## config.mk

```make
export PLATFORM = ihp-sg13g2
export DESIGN_NAME = relay_encode
export DESIGN_NICKNAME = d
export VERILOG_FILES = /design/src/rtl/relay_pkg.sv /design/src/rtl/relay_pulse_qualifier.sv /design/src/rtl/relay_encode.sv
export SDC_FILE = /design/constraint.sdc
export NUM_CORES = 1
export LEC_CHECK = 0
export ABC_AREA = 1
export BUFFER_PORTS_ARGS = -buffer_cell sg13g2_buf_2
export CORE_UTILIZATION = 45
export CTS_BUF_LIST = sg13g2_buf_4 sg13g2_buf_8
export DETAILED_ROUTE_END_ITERATION = 8
export HOLD_SLACK_MARGIN = 0.06
export PLACE_DENSITY = 0.74
export SYNTH_ARGS = -nofsm -noshare
export SYNTH_HDL_FRONTEND = slang
export SYNTH_SLANG_ARGS = --single-unit
```

## constraint.sdc

```tcl
create_clock -name clk -period 1.05 [get_ports clk]
set_input_delay 0.105 -clock clk [delete_from_list [all_inputs] [get_ports clk]]
set_output_delay 0.105 -clock clk [all_outputs]
set_load 0.01 [all_outputs]
```

## src/rtl/relay_pkg.sv

```systemverilog
// Shared constants, state encoding and helpers for the relay link encoder.
package relay_pkg;

  localparam int SAMPLES_PER_BIT  = 32;
  localparam int MIN_PULSE_READER = 4;
  localparam int MIN_PULSE_TAG    = 8;
  localparam int IDLE_SYMBOLS     = 8;

  localparam int SYM_CNT_W   = $clog2(SAMPLES_PER_BIT);
  localparam int WIDTH_CNT_W = 4;
  localparam int IDLE_CNT_W  = $clog2(IDLE_SYMBOLS + 1);

  typedef enum logic [0:0] {
    IDLE = 1'b0,
    SEND = 1'b1
  } state_t;

  // Minimum synchronised high time for a pulse, chosen by timing side.
  function automatic logic [WIDTH_CNT_W-1:0] min_pulse(input logic reader_timing);
    if (reader_timing) begin
      min_pulse = WIDTH_CNT_W'(MIN_PULSE_READER);
    end else begin
      min_pulse = WIDTH_CNT_W'(MIN_PULSE_TAG);
    end
  endfunction

endpackage

```

## src/rtl/relay_pulse_qualifier.sv

```systemverilog
// Two-flop synchroniser plus pulse-width qualifier: one accept strobe per
// sufficiently long high pulse on the asynchronous data_in line.
module relay_pulse_qualifier
  import relay_pkg::*;
(
  input  logic clk,
  input  logic reset,
  input  logic data_in,
  input  logic reader_timing,
  output logic accept
);

  logic                   sync_1;
  logic                   sync_in;
  logic [WIDTH_CNT_W-1:0] width_cnt;

  // Bring data_in into the clk domain through two flops.
  always_ff @(posedge clk or negedge reset) begin
    if (!reset) begin
      sync_1  <= 1'b0;
      sync_in <= 1'b0;
    end else begin
      sync_1  <= data_in;
      sync_in <= sync_1;
    end
  end

  // Count consecutive high cycles seen before the current one; saturate at 15.
  always_ff @(posedge clk or negedge reset) begin
    if (!reset) begin
      width_cnt <= '0;
    end else if (!sync_in) begin
      width_cnt <= '0;
    end else if (width_cnt != 4'hF) begin
      width_cnt <= width_cnt + 4'd1;
    end else begin
      width_cnt <= width_cnt;
    end
  end

  // The running count reaches MIN on the cycle width_cnt holds MIN-1 while
  // still high; saturation keeps a long pulse from ever matching again.
  always_comb begin
    accept = 1'b0;
    if (sync_in && (width_cnt == (min_pulse(reader_timing) - 4'd1))) begin
      accept = 1'b1;
    end else begin
      accept = 1'b0;
    end
  end

endmodule

```

## src/rtl/relay_encode.sv

```systemverilog
// Relay link encoder: turns qualified pulses into a symbol-aligned,
// oversampled serial stream framed by a run of trailing zero symbols.
module relay_encode
  import relay_pkg::*;
(
  input  logic clk,
  input  logic reset,
  input  logic mode,
  input  logic data_in,
  output logic data_out,
  output logic busy,
  output logic overflow
);

  state_t                 state;
  logic                   mode_lat;
  logic [SYM_CNT_W-1:0]   sym_cnt;
  logic                   pending;
  logic [IDLE_CNT_W-1:0]  idle_cnt;
  logic                   accept;
  logic                   reader_timing;
  logic                   boundary;
  logic                   next_sym;

  relay_pulse_qualifier u_qualifier (
    .clk           (clk),
    .reset         (reset),
    .data_in       (data_in),
    .reader_timing (reader_timing),
    .accept        (accept)
  );

  // Live mode sets the pulse threshold while idle; the latched copy holds for a frame.
  always_comb begin
    reader_timing = mode_lat;
    if (state == IDLE) begin
      reader_timing = mode;
    end else begin
      reader_timing = mode_lat;
    end
  end

  // Symbol boundary detection and the value of the symbol that follows it.
  always_comb begin
    boundary = (sym_cnt == SYM_CNT_W'(SAMPLES_PER_BIT - 1));
    next_sym = pending | accept;
  end

  // Frame FSM: data_out doubles as the current symbol register. idle_cnt
  // counts zero symbols already sent; the frame closes once IDLE_SYMBOLS of
  // them have gone out and another zero would follow.
  always_ff @(posedge clk or negedge reset) begin
    if (!reset) begin
      state    <= IDLE;
      mode_lat <= 1'b0;
      sym_cnt  <= '0;
      pending  <= 1'b0;
      idle_cnt <= '0;
      data_out <= 1'b0;
      busy     <= 1'b0;
      overflow <= 1'b0;
    end else begin
      case (state)
        IDLE: begin
          data_out <= 1'b0;
          busy     <= 1'b0;
          if (accept) begin
            mode_lat <= mode;
            data_out <= 1'b1;
            busy     <= 1'b1;
            sym_cnt  <= '0;
            idle_cnt <= '0;
            pending  <= 1'b0;
            state    <= SEND;
          end
        end
        SEND: begin
          if (boundary) begin
            sym_cnt <= '0;
            pending <= 1'b0;
            if (next_sym) begin
              data_out <= 1'b1;
              idle_cnt <= '0;
            end else if (idle_cnt == IDLE_CNT_W'(IDLE_SYMBOLS)) begin
              data_out <= 1'b0;
              busy     <= 1'b0;
              idle_cnt <= '0;
              state    <= IDLE;
            end else begin
              data_out <= 1'b0;
              idle_cnt <= idle_cnt + IDLE_CNT_W'(1);
            end
          end else begin
            sym_cnt <= sym_cnt + SYM_CNT_W'(1);
            if (accept) begin
              pending <= 1'b1;
              if (pending) begin
                overflow <= 1'b1;
              end
            end
          end
        end
        default: begin
          state    <= IDLE;
          data_out <= 1'b0;
          busy     <= 1'b0;
        end
      endcase
    end
  end

endmodule

```

Word level (Yosys, flattened, before mapping)
Cells that the tools add are included.

Multiplexer cells: 29. Eq/ne operators: 10. Order comparisons: 0. Shift operators: 0. Multiply operators: 0. Div/mod/pow operators: 0. Reduce and logical (&&, ||, !) cells: 6. $add $sub $neg: 4. Bitwise operators: 3.

Operator list (number): $mux W4 (7); $mux W1 (14); $mux W5 (2); $pmux W5 S2 (1); $add A4 B1 Y4 const B (2); $pmux W1 S2 (4); $pmux W4 S2 (1); $ne A2 B2 Y1 const B (3); $reduce_and A2 Y1 (3); $add A5 B1 Y5 const B (1); $eq A5 B5 Y1 const B (1); $eq A4 B4 Y1 (1); $eq A4 B4 Y1 const B (1); $ne A2 B1 Y1 const B (2); $ne A4 B4 Y1 const B (1); $reduce_and A4 Y1 (1); $sub A4 B1 Y4 const B (1); $ne A3 B1 Y1 const B (1); $reduce_and A3 Y1 (1); $not A1 Y1 (2); $logic_and A1 B1 Y1 (1); $or A1 B1 Y1 (1).

Memory bits (read-only): 0. Logic and storage cells: 63. Output and inout bits: 3. Register bits: 21. Bits in writable memories: 0. Input bits: 4. Memories kept: 0. Latch bits: 0.

Logic depth before layout (Yosys ltp)
Gate-level depths: netlist of run 1.

Depth after elaboration: 10. Gate-level depth with buffers: 11. Depth with buffers taken out: 10.

Cells and area by module
From an unflattened synthesis of run 1, not the netlist that was laid out.

Cell total of the unflattened synthesis: 117. Area total of the unflattened synthesis: 1794.4 sq um.

By module, submodules not included: relay_encode (seq. area each 734.8 sq um, cells each 92, times used 1, area each 1335.4 sq um); relay_pulse_qualifier (seq. area each 293.9 sq um, cells each 25, times used 1, area each 459.0 sq um).

Least setup slack after synthesis of run 1
OpenSTA, ideal clock, no wires.

Path type: register to register. Start point: register state. End point: register idle_cnt[0]. Buffers on the path: 1. Stages on the path, launching flop included: 12. Arrival time: 0.888 ns. Slack: 0.045 ns. Path through: dfrbpq_1 buf_16 inv_8 nand2_2 nand2_2 nand2_1 nand3_1 nand2_2 nand2b_2 inv_4 nand2_1 nand2_1.

Longest elaborated chain between the ends: 10. Elaborated cells between the ends (all ways): 14. Classes of those cells: 1 x add/sub; 3 x eq/ne; 6 x mux; 2 x bitwise; 2 x reduce/logical.

Ends and longest elaborated chain: start, declared (line relay_encode.sv:15) `state_t state;`; start signal, assigned (line relay_encode.sv:54) `state <= IDLE;`; start signal, assigned (line relay_encode.sv:74) `state <= SEND;`; start signal, assigned (line relay_encode.sv:88) `state <= IDLE;`; $mux W1 (line relay_encode.sv:36) `if (state == IDLE) begin`; $mux W4 (line relay_pkg.sv:20) `if (reader_timing) begin`; $sub A4 B1 Y4 (line relay_pulse_qualifier.sv:45) `if (sync_in && (width_cnt == (min_pulse(reader_timing) - 4'd1))) begin`; $eq A4 B4 Y1 (line relay_pulse_qualifier.sv:45); $logic_and A1 B1 Y1 (line relay_pulse_qualifier.sv:45); $mux W1 (line relay_pulse_qualifier.sv:45); $or A1 B1 Y1 (line relay_encode.sv:46) `next_sym = pending | accept;`; $mux W4 (line relay_encode.sv:81) `if (next_sym) begin`; $mux W4 (line relay_encode.sv:78) `if (boundary) begin`; $pmux W4 S2 (line relay_encode.sv:63) `case (state)`; end signal, assigned (line relay_encode.sv:91) `idle_cnt <= idle_cnt + IDLE_CNT_W'(1);`; end, declared (line relay_encode.sv:19) `logic [IDLE_CNT_W-1:0] idle_cnt;`.

Several ways; a longest one is shown, not always the timed one. The select of a mux whose other input is x is not followed. A chain may end at the register's enable or synchronous reset.

Worst setup path after layout of run 1
Start point: register state. End point: register idle_cnt[2].

The elaborated chain is that of the path after synthesis.

==> flow_summary.json, run 1 <==
{
  "netlist_area_mm2": 0.001818,
  "drv_cap": 0,
  "cts_tree": "done",
  "antenna_left": 0,
  "drv_fanout": 0,
  "critPathCapture": "idle_cnt[2]",
  "wl_um": 2594,
  "syn_inst": 111,
  "rr_worst_depth": 8,
  "synth_area_leaders": "dfrbpq_1 (57%), nand2_1 (9.6%), a21oi_1 (5.0%), nor2_1 (4.8%), o21ai_1 (4.0%)",
  "track_usage_pct": 4.409,
  "crit_fanout": 8,
  "metal2_usage_pct": 11.60,
  "area.growth.synth_to_final_pct": 14.27,
  "arrival_ns": 1.10,
  "crit_buf_inv": 1,
  "first_pass_iters": 3,
  "ys_seq_area_share_pct": 56.59,
  "wl_per_cell_um": 18.66,
  "clock_sinks": 21,
  "final_nets": 142,
  "reg2reg_setup_slack_ns": 0.0007,
  "r2r-end": "idle_cnt[2]",
  "n_tap_cell": 0,
  "port_buffers": 6,
  "grt_pass1_vias": 813,
  "hold_viol_final": 0,
  "first_iter_violations": 92,
  "cts_root_buffer": "buf_4",
  "whs_ns": 0.1182,
  "use_metal4_pct": 0,
  "cp_num_cells": 8,
  "metal3_usage_pct": 6.662,
  "min_path_type": "input pin to register",
  "min_period_ns": 1.049,
  "ys_ff_latch": 21,
  "outcome": "finished, final reports clean",
  "cp.required_ns": 1.10,
  "clock_path_buffers": 2,
  "fmax_mhz": 953.0,
  "finClkSkew_ns": 0.001887,
  "slew_headroom_pct": 91.71,
  "start_util_pct": 47.81,
  "setup_viol": 0,
  "layout-drive-gt1-share_pct": 23.74,
  "synth_cell_types": 18,
  "slowest_stage": "dfrbpq_2",
  "power_density_mw_per_mm2": 732.8,
  "grt_max_degree": 9,
  "drv_slew": 0,
  "yosys.area.top_type": "dfrbpq_1",
  "dieWidth_um": 98.56,
  "worstSetupPathType": "register to register",
  "tightest_slew_ns": 0.2079,
  "leakagePower_nw": 117.6,
  "rsz0062_at_grt": "yes",
  "tns_ns": 0,
  "p_total_mw": 1.522,
  "num_vias": 771,
  "r2r-start": "state",
  "synth.top_cell.area_share_pct": 56.59,
  "dpl.hpwl_um": 1820,
  "synth_nets": 115,
  "cts_buffers": 5,
  "core_mm2": 0.003803,
  "cpMostUsedCell": "nand2_2",
  "diodes": 0,
  "rows": 16,
  "cp-start-kind": "register",
  "place_congestion": 0.4720,
  "syn_avg_cell_area_um2": 16.38,
  "startpoint": "state",
  "yosys_warnings": 1,
  "htreeDepth": 2,
  "path_clk_slew_ns": 0.04,
  "gr-max-usage-layer": "Metal2",
  "drt_drc_violations_left": 0,
  "cp-end-kind": "register",
  "critPathTopFamily": "simple AND/OR/NAND/NOR gates",
  "grt_pass1_wl_um": 4392,
  "crit_path_cell_trace": "inv_8 -> nand2_2 -> nand2_2 -> nand2_2 -> nand3_1 -> nand2_2 -> nand2b_2 -> o21ai_1",
  "finalCritPeriodShare_pct": 99.94,
  "grt_overflow": 0,
  "via_per_inst": 5.547,
  "vdd_drop_max_mv": 4.415,
  "grt_antenna_before_repair": 0,
  "max_stage_delay_ns": 0.24,
  "clock_latency_ns": 0.19,
  "boundaryPins": 7,
  "die_area_mm2": 0.009714,
  "die_h_um": 98.56
}
-- metal layers --
| layer | wire length (µm) | vias to the layer above |
|---|---|---|
| Metal1 | - | 424 |
| Metal2 | 1421 | 341 |
| Metal3 | 1129 | 6 |
| Metal4 | 42 | 0 |
| Metal5 | 0 | - |
-- cell usage after synthesis --
| master | count |
|---|---|
| nand2_1 | 24 |
| dfrbpq_1 | 21 |
| inv_1 | 13 |
| nor2_1 | 12 |
| a21oi_1 | 10 |
| o21ai_1 | 8 |
| nand3_1 | 7 |
| nand2_2 | 4 |
| nand2b_1 | 3 |
| a21o_1 | 1 |
| buf_16 | 1 |
| inv_4 | 1 |
| inv_8 | 1 |
| mux2_1 | 1 |
| nand2b_2 | 1 |
| nor3_1 | 1 |
| nor3_2 | 1 |
| xnor2_1 | 1 |
-- power breakdown --
group	switching, mW	internal, mW
sequential	0.0109	1.10
clock	0.184	0.184
combinational	0.0285	0.0194
-- how the worst min path moves through the flow --
stage | endpoint | start | slack, ns | cells past startpoint
2_1_floorplan | u_qualifier.sync_1 | data_in | 0.14 | 0
3_3_place_gp | u_qualifier.sync_in | u_qualifier.sync_1 | 0.18 | 0
3_5_place_dp | u_qualifier.sync_in | u_qualifier.sync_1 | 0.19 | 0
4_1_cts | mode_lat | mode | 0.11 | 2
5_1_grt | mode_lat | mode | 0.10 | 2
6_report | mode_lat | mode | 0.12 | 2
-- repair_timing --
action                                  in CTS  in global routing
hold buffers                                 1                  0
pin swaps                                    0                  6
endpoints found under the hold margin        1                  0
resized for setup                            1                 12
endpoints found under the setup margin       3                 11
setup buffers                                0                  4
-- flip-flops by register name (all words and copies together) (netlist names) --
signal / cells
busy: 1
data_out: 1
u_qualifier.width_cnt: 4
u_qualifier.sync_1: 1
overflow: 1
sym_cnt: 5
u_qualifier.sync_in: 1
mode_lat: 1
pending: 1
state: 1
idle_cnt: 4
-- cell families after synthesis --
group	after synthesis	share of synthesized area [%]
flops	21	56.59
mux	1	0.9980
simple gates	53	23.95
xor+xnor	1	0.7984
buf+inv	16	7.984
compound gates	19	9.681
-- layout make-up --
class / count / area [µm²]
clock buffer: 5 / 72.58
clock inverter: 3 / 16.33
fill: 215 / 1725
inverter: 15 / 101.6
multi-input combinational: 74 / 678.6
sequential: 21 / 1032
timing repair buffer: 21 / 176.0
-- placed cells by master, fill, tap and decap left out, drive strengths merged --
master / instances
dlygate4sd3: 1
mux2: 1
nand2: 28
buf: 25
dfrbpq: 21
inv: 18
a21o: 1
nand3: 7
xnor2: 1
nor2: 12
nor3: 2
o21ai: 8
a21oi: 10
nand2b: 4
-- through the flow --
step	area [µm²]	instances	worst slack [ns]	utilization [%]
6_report	2077	139	0.0006724	54.63
5_1_grt	2077	139	-0.06767	54.63
4_1_cts	2009	135	0.01846	52.81
3_5_place_dp	1901	126	0.01871	50.00
3_3_place_gp	1901	126	0.04354	50.00
2_1_floorplan	1818	111	0.04460	-
No activity file was read; power rests on OpenSTA's default activity.
==> run 2: changes to the inputs <==
- CORE_AREA: not set -> 18 18 81 84
- CORE_UTILIZATION: 45 -> not set
- DIE_AREA: not set -> 0 0 99 102
- PLACE_DENSITY: 0.74 -> 0.76
==> flow_summary.json, run 2 (synthesis results as in run 1) <==
{
  "fmax_mhz": 996.3,
  "n_tap_cell": 0,
  "cp-start-kind": "register",
  "die_h_um": 102,
  "top_regs": "sym_cnt: 5 flops, idle_cnt: 4 flops, u_qualifier.width_cnt: 4 flops",
  "crit_path_cell_trace": "inv_8 -> nand2_2 -> nand2_2 -> nand2_2 -> nand3_1 -> nand2_2 -> nand2b_2 -> inv_4 -> nand2_2 -> nand2_2",
  "layout_common_cells": "nand2_1 (19), dfrbpq_1 (17), inv_1 (15), buf_1 (11)",
  "first_iter_violations": 65,
  "clock_sinks": 21,
  "top_register": "sym_cnt",
  "setup_viol": 0,
  "htreeDepth": 2,
  "final_nets": 140,
  "multi_input_area_um2": 678.6,
  "p_total_mw": 1.519,
  "vdd_drop_max_mv": 9.029,
  "track_usage_pct": 3.953,
  "dpl.hpwl_um": 1899,
  "leakagePower_nw": 129.4,
  "tightest_slew_ns": 0.2492,
  "drv_cap": 0,
  "min_period_ns": 1.004,
  "grt_antenna_before_repair": 0,
  "num_vias": 753,
  "start_util_pct": 45.34,
  "critPathCapture": "idle_cnt[3]",
  "rsz0062_at_grt": "yes",
  "wl_per_cell_um": 18.93,
  "outcome": "finished, final reports clean",
  "r2r-start": "state",
  "via_per_inst": 5.496,
  "reg2reg_setup_slack_ns": 0.05,
  "diodes": 0,
  "grt_max_degree": 9,
  "core_mm2": 0.004010,
  "min_path_type": "input pin to register",
  "dieWidth_um": 99,
  "largest_reg_flops": 5,
  "power_density_mw_per_mm2": 735.8,
  "place_congestion": 0.4538,
  "area.growth.synth_to_final_pct": 13.57,
  "layout-drive-gt1-share_pct": 24.82,
  "grt_overflow": 0,
  "crit_fanout": 8,
  "stdcell_count": 137,
  "drv_fanout": 0,
  "path_clk_slew_ns": 0.04,
  "cts_tree": "done",
  "tns_ns": 0,
  "r2r-end": "idle_cnt[3]",
  "antenna_left": 0,
  "arrival_ns": 1.08,
  "hold_viol_final": 0,
  "boundaryPins": 7,
  "first_pass_iters": 4,
  "rows": 17,
  "port_buffers": 6,
  "die_area_mm2": 0.01010,
  "cp.required_ns": 1.13,
  "slew_headroom_pct": 90.06,
  "finalCritPeriodShare_pct": 95.59,
  "num-fill-cells": 236,
  "rr_worst_depth": 10,
  "clock_path_buffers": 2,
  "cpMostUsedCell": "nand2_2",
  "slowest_stage": "dfrbpq_2",
  "cp-end-kind": "register",
  "final_common_cell": "nand2_1",
  "max_stage_delay_ns": 0.23,
  "dp.cells": 126,
  "worstSetupPathType": "register to register",
  "cts_root_buffer": "buf_4",
  "seq_area_mm2": 0.001036,
  "wl_um": 2593,
  "grt_pass1_wl_um": 4363,
  "clock_latency_ns": 0.19,
  "finClkSkew_ns": 0.001163,
  "startpoint": "state",
  "grt_pass1_vias": 794,
  "drt_drc_violations_left": 0,
  "cts_buffers": 5,
  "drv_slew": 0
}
[run 2: changes by cell type in the layout (fill, tap and decap cells not counted)]
| cell | change |
|---|---|
| dfrbpq_2 | +2 |
| buf_1 | -1 |
| dfrbpq_1 | -2 |
| nor2_1 | -1 |
| nand2_2 | -1 |
| nand2_1 | +1 |
| nor2_2 | +1 |
| buf_2 | -1 |
[run 2: metal layers]
layer,routed length (µm),global-route usage (%)
Metal5,0,0
Metal4,27,0
Metal3,1088,6.838
Metal2,1476,9.168
[run 2: repair_timing]
action / 4_1_cts / 5_1_grt
hold buffers: 1 / 0
setup buffers: 0 / 2
gates resized for setup: 0 / 15
setup endpoints to repair: 0 / 13
endpoints found under the hold margin: 1 / 0
[run 2: stage by stage]
stage | instance area [µm²] | hold slack (ns) | worst slack, ns | util [%]
after floorplan | 1818 | 0.1372 | 0.04460 | -
after global placement | 1900 | 0.1885 | 0.07366 | 47.38
after detailed placement | 1900 | 0.1938 | 0.01461 | 47.38
after CTS | 2005 | 0.1139 | 0.0001501 | 50.00
after global routing | 2065 | 0.1071 | -0.04660 | 51.49
final | 2065 | 0.1173 | 0.04629 | 51.49
[run 2: how the worst min path moves through the flow]
stage | depth (start not counted) | slack (ns) | from | to
2_1_floorplan | 0 | 0.14 | data_in | u_qualifier.sync_1
3_3_place_gp | 0 | 0.19 | u_qualifier.sync_1 | u_qualifier.sync_in
3_5_place_dp | 0 | 0.19 | u_qualifier.sync_1 | u_qualifier.sync_in
4_1_cts | 2 | 0.11 | mode | mode_lat
5_1_grt | 2 | 0.11 | mode | mode_lat
6_report | 2 | 0.12 | mode | mode_lat
[run 2: area by class of cell]
class,instances,area share (%)
repair buffers,19,7.733
inverters,15,4.921
clock buffers,5,3.515
multi-input cells,74,32.86
clock inverters,3,0.7909
flip-flops and latches,21,50.18
[run 2: report_power, final]
part / switching, mW / total, mW / internal (mW)
sequential: 0.0101 / 1.11 / 1.10
combinational: 0.0275 / 0.0463 / 0.0188
clock: 0.182 / 0.366 / 0.184
[run 2: critical path, delay by kind of cell (launching register included)]
family / cells / cell delay [ns]
AND/OR/NAND/NOR: 8 / 0.58
flip-flops: 1 / 0.23
buffers and inverters: 2 / 0.09
==> run 3: changes to the inputs <==
- GPL_TIMING_DRIVEN: not set -> 0
- SETUP_SLACK_MARGIN: not set -> 0.1
==> flow_summary.json, run 3 (synthesis results as in run 1) <==
{
  "reg2reg_setup_slack_ns": 0.03,
  "num_vias": 769,
  "fmax_mhz": 984.7,
  "slew_headroom_pct": 91.14,
  "min_to": "mode_lat",
  "first_pass_iters": 4,
  "grt_max_degree": 9,
  "place_ws_ns": -0.09191,
  "tightest_slew_ns": 0.2222,
  "cts_buffers": 5,
  "rsz0062_at_grt": "yes",
  "fin_ws_ns": 0.03449,
  "arrival_ns": 1.09,
  "first_iter_violations": 29,
  "leakagePower_nw": 128.1,
  "whs_ns": 0.1276,
  "worstSetupPathType": "register to register",
  "outcome": "finished, final reports clean",
  "start_util_pct": 45.34,
  "min_path_type": "input pin to register",
  "cpMostUsedCell": "nand2_2",
  "dieWidth_um": 99,
  "via_per_inst": 5.572,
  "antenna_left": 0,
  "n_tap_cell": 0,
  "clock_sinks": 21,
  "grt_antenna_before_repair": 0,
  "grt_pass1_vias": 775,
  "die_area_mm2": 0.01010,
  "drv_fanout": 0,
  "clock_path_buffers": 2,
  "path_clk_slew_ns": 0.04,
  "wl_um": 2543,
  "largest_reg_flops": 5,
  "r2r-end": "busy",
  "place_congestion": 0.4576,
  "cts_tree": "done",
  "cp.required_ns": 1.13,
  "cp-end-kind": "register",
  "dp.cells": 121,
  "final_nets": 141,
  "vdd_drop_max_mv": 7.398,
  "rows": 17,
  "boundaryPins": 7,
  "power_density_mw_per_mm2": 712.8,
  "p_total_mw": 1.517,
  "holdPathStages": 2,
  "min_period_ns": 1.016,
  "area.growth.synth_to_final_pct": 17.07,
  "layout_common_cells": "dfrbpq_1 (19), inv_1 (15), nand2_1 (15), nand2_2 (13)",
  "r2r-start": "state",
  "num-fill-cells": 230,
  "setup_viol": 0,
  "layout-drive-gt1-share_pct": 28.26,
  "crit_path_cell_trace": "buf_16 -> inv_8 -> nand2_2 -> nand2_2 -> nand2_2 -> nand3_1 -> buf_2 -> nand2_2 -> nand2_2 -> nand2_2 -> nand2_2 -> nand2_2",
  "top_regs": "sym_cnt: 5 flops, idle_cnt: 4 flops, u_qualifier.width_cnt: 4 flops",
  "port_buffers": 6,
  "cp-start-kind": "register",
  "tns_ns": 0,
  "drv_cap": 0,
  "slowest_stage": "dfrbpq_2",
  "wl_per_cell_um": 18.43,
  "final_common_cell": "dfrbpq_1",
  "grt_overflow": 0,
  "top_register": "sym_cnt",
  "max_stage_delay_ns": 0.20,
  "finClkSkew_ns": 0.001104,
  "htreeDepth": 2,
  "rr_worst_depth": 12,
  "hold_viol_final": 0,
  "core_mm2": 0.004010,
  "crit_buf_inv": 3,
  "die_h_um": 102,
  "finalCritPeriodShare_pct": 96.71,
  "drv_slew": 0,
  "grt_pass1_wl_um": 4334,
  "stdcell_count": 138,
  "diodes": 0,
  "dpl.hpwl_um": 1896,
  "hold_start": "mode",
  "crit_fanout": 3,
  "critPathTopFamily": "simple AND/OR/NAND/NOR gates",
  "cts_root_buffer": "buf_4",
  "drt_drc_violations_left": 0,
  "clock_latency_ns": 0.19,
  "track_usage_pct": 4.068
}
run 3: cell count changes in the layout (fill, tap and decap cells not counted):
cell	change
buf_1	-2
buf_16	+1
buf_2	+2
dfrbpq_1	+2
dfrbpq_2	-2
inv_2	-1
inv_4	+1
nand2_1	-4
nand2_2	+4
run 3: final cells by class:
type	count	area, µm²	area share, %
multi-input combinational	74	693.1	32.57
timing repair buffer	19	163.3	7.673
buffer	1	45.36	2.131
clock buffer	5	72.58	3.410
clock inverter	3	16.33	0.7673
sequential	21	1032	48.51
inverter	15	105.2	4.945
run 3: worst max-delay path by stage:
stage | start | end | slack (ns) | cells after the start
2_1_floorplan | state | idle_cnt[0] | 0.06 | 11
3_3_place_gp | state | idle_cnt[3] | -0.08 | 11
3_5_place_dp | sym_cnt[0] | idle_cnt[3] | -0.09 | 7
4_1_cts | state | idle_cnt[0] | 0.02 | 11
5_1_grt | state | idle_cnt[0] | -0.06 | 11
6_report | state | busy | 0.03 | 12
run 3: worst reg2reg max path, stage by stage (launching register included):
cell	delay [ns]
dfrbpq_2	0.20
buf_16	0.08
inv_8	0.02
nand2_2	0.03
nand2_2	0.05
nand2_2	0.03
nand3_1	0.14
buf_2	0.13
nand2_2	0.05
nand2_2	0.06
nand2_2	0.04
nand2_2	0.05
nand2_2	0.03
run 3: layer usage:
metal	routed length, µm	part of all wire, %	track usage (%)	vias to the layer above
Metal1	-	-	-	422
Metal2	1475	58	10.44	343
Metal3	1040	41	6.243	4
Metal4	27	1.1	0	0
Metal5	0	0	0	-
run 3: report_power, final:
group	internal, mW	switching, mW
clock network	0.184	0.180
logic	0.0194	0.0292
registers	1.10	0.00931
run 3: per-stage QoR:
stage                     util (%)  instance area (µm²)
final                        53.08                 2128
after detailed placement     47.47                 1903
after CTS                    52.26                 2096
after global routing         53.08                 2128
after global placement       46.74                 1874
after floorplan                  -                 1820
run 3: timing repair:
action / in CTS / in global routing
pin swaps: 6 / 6
hold buffers: 1 / 0
setup endpoints to repair: 11 / 15
resized for setup: 8 / 10
setup buffers: 8 / 0
cloned: 0 / 0
endpoints found under the hold margin: 1 / 0
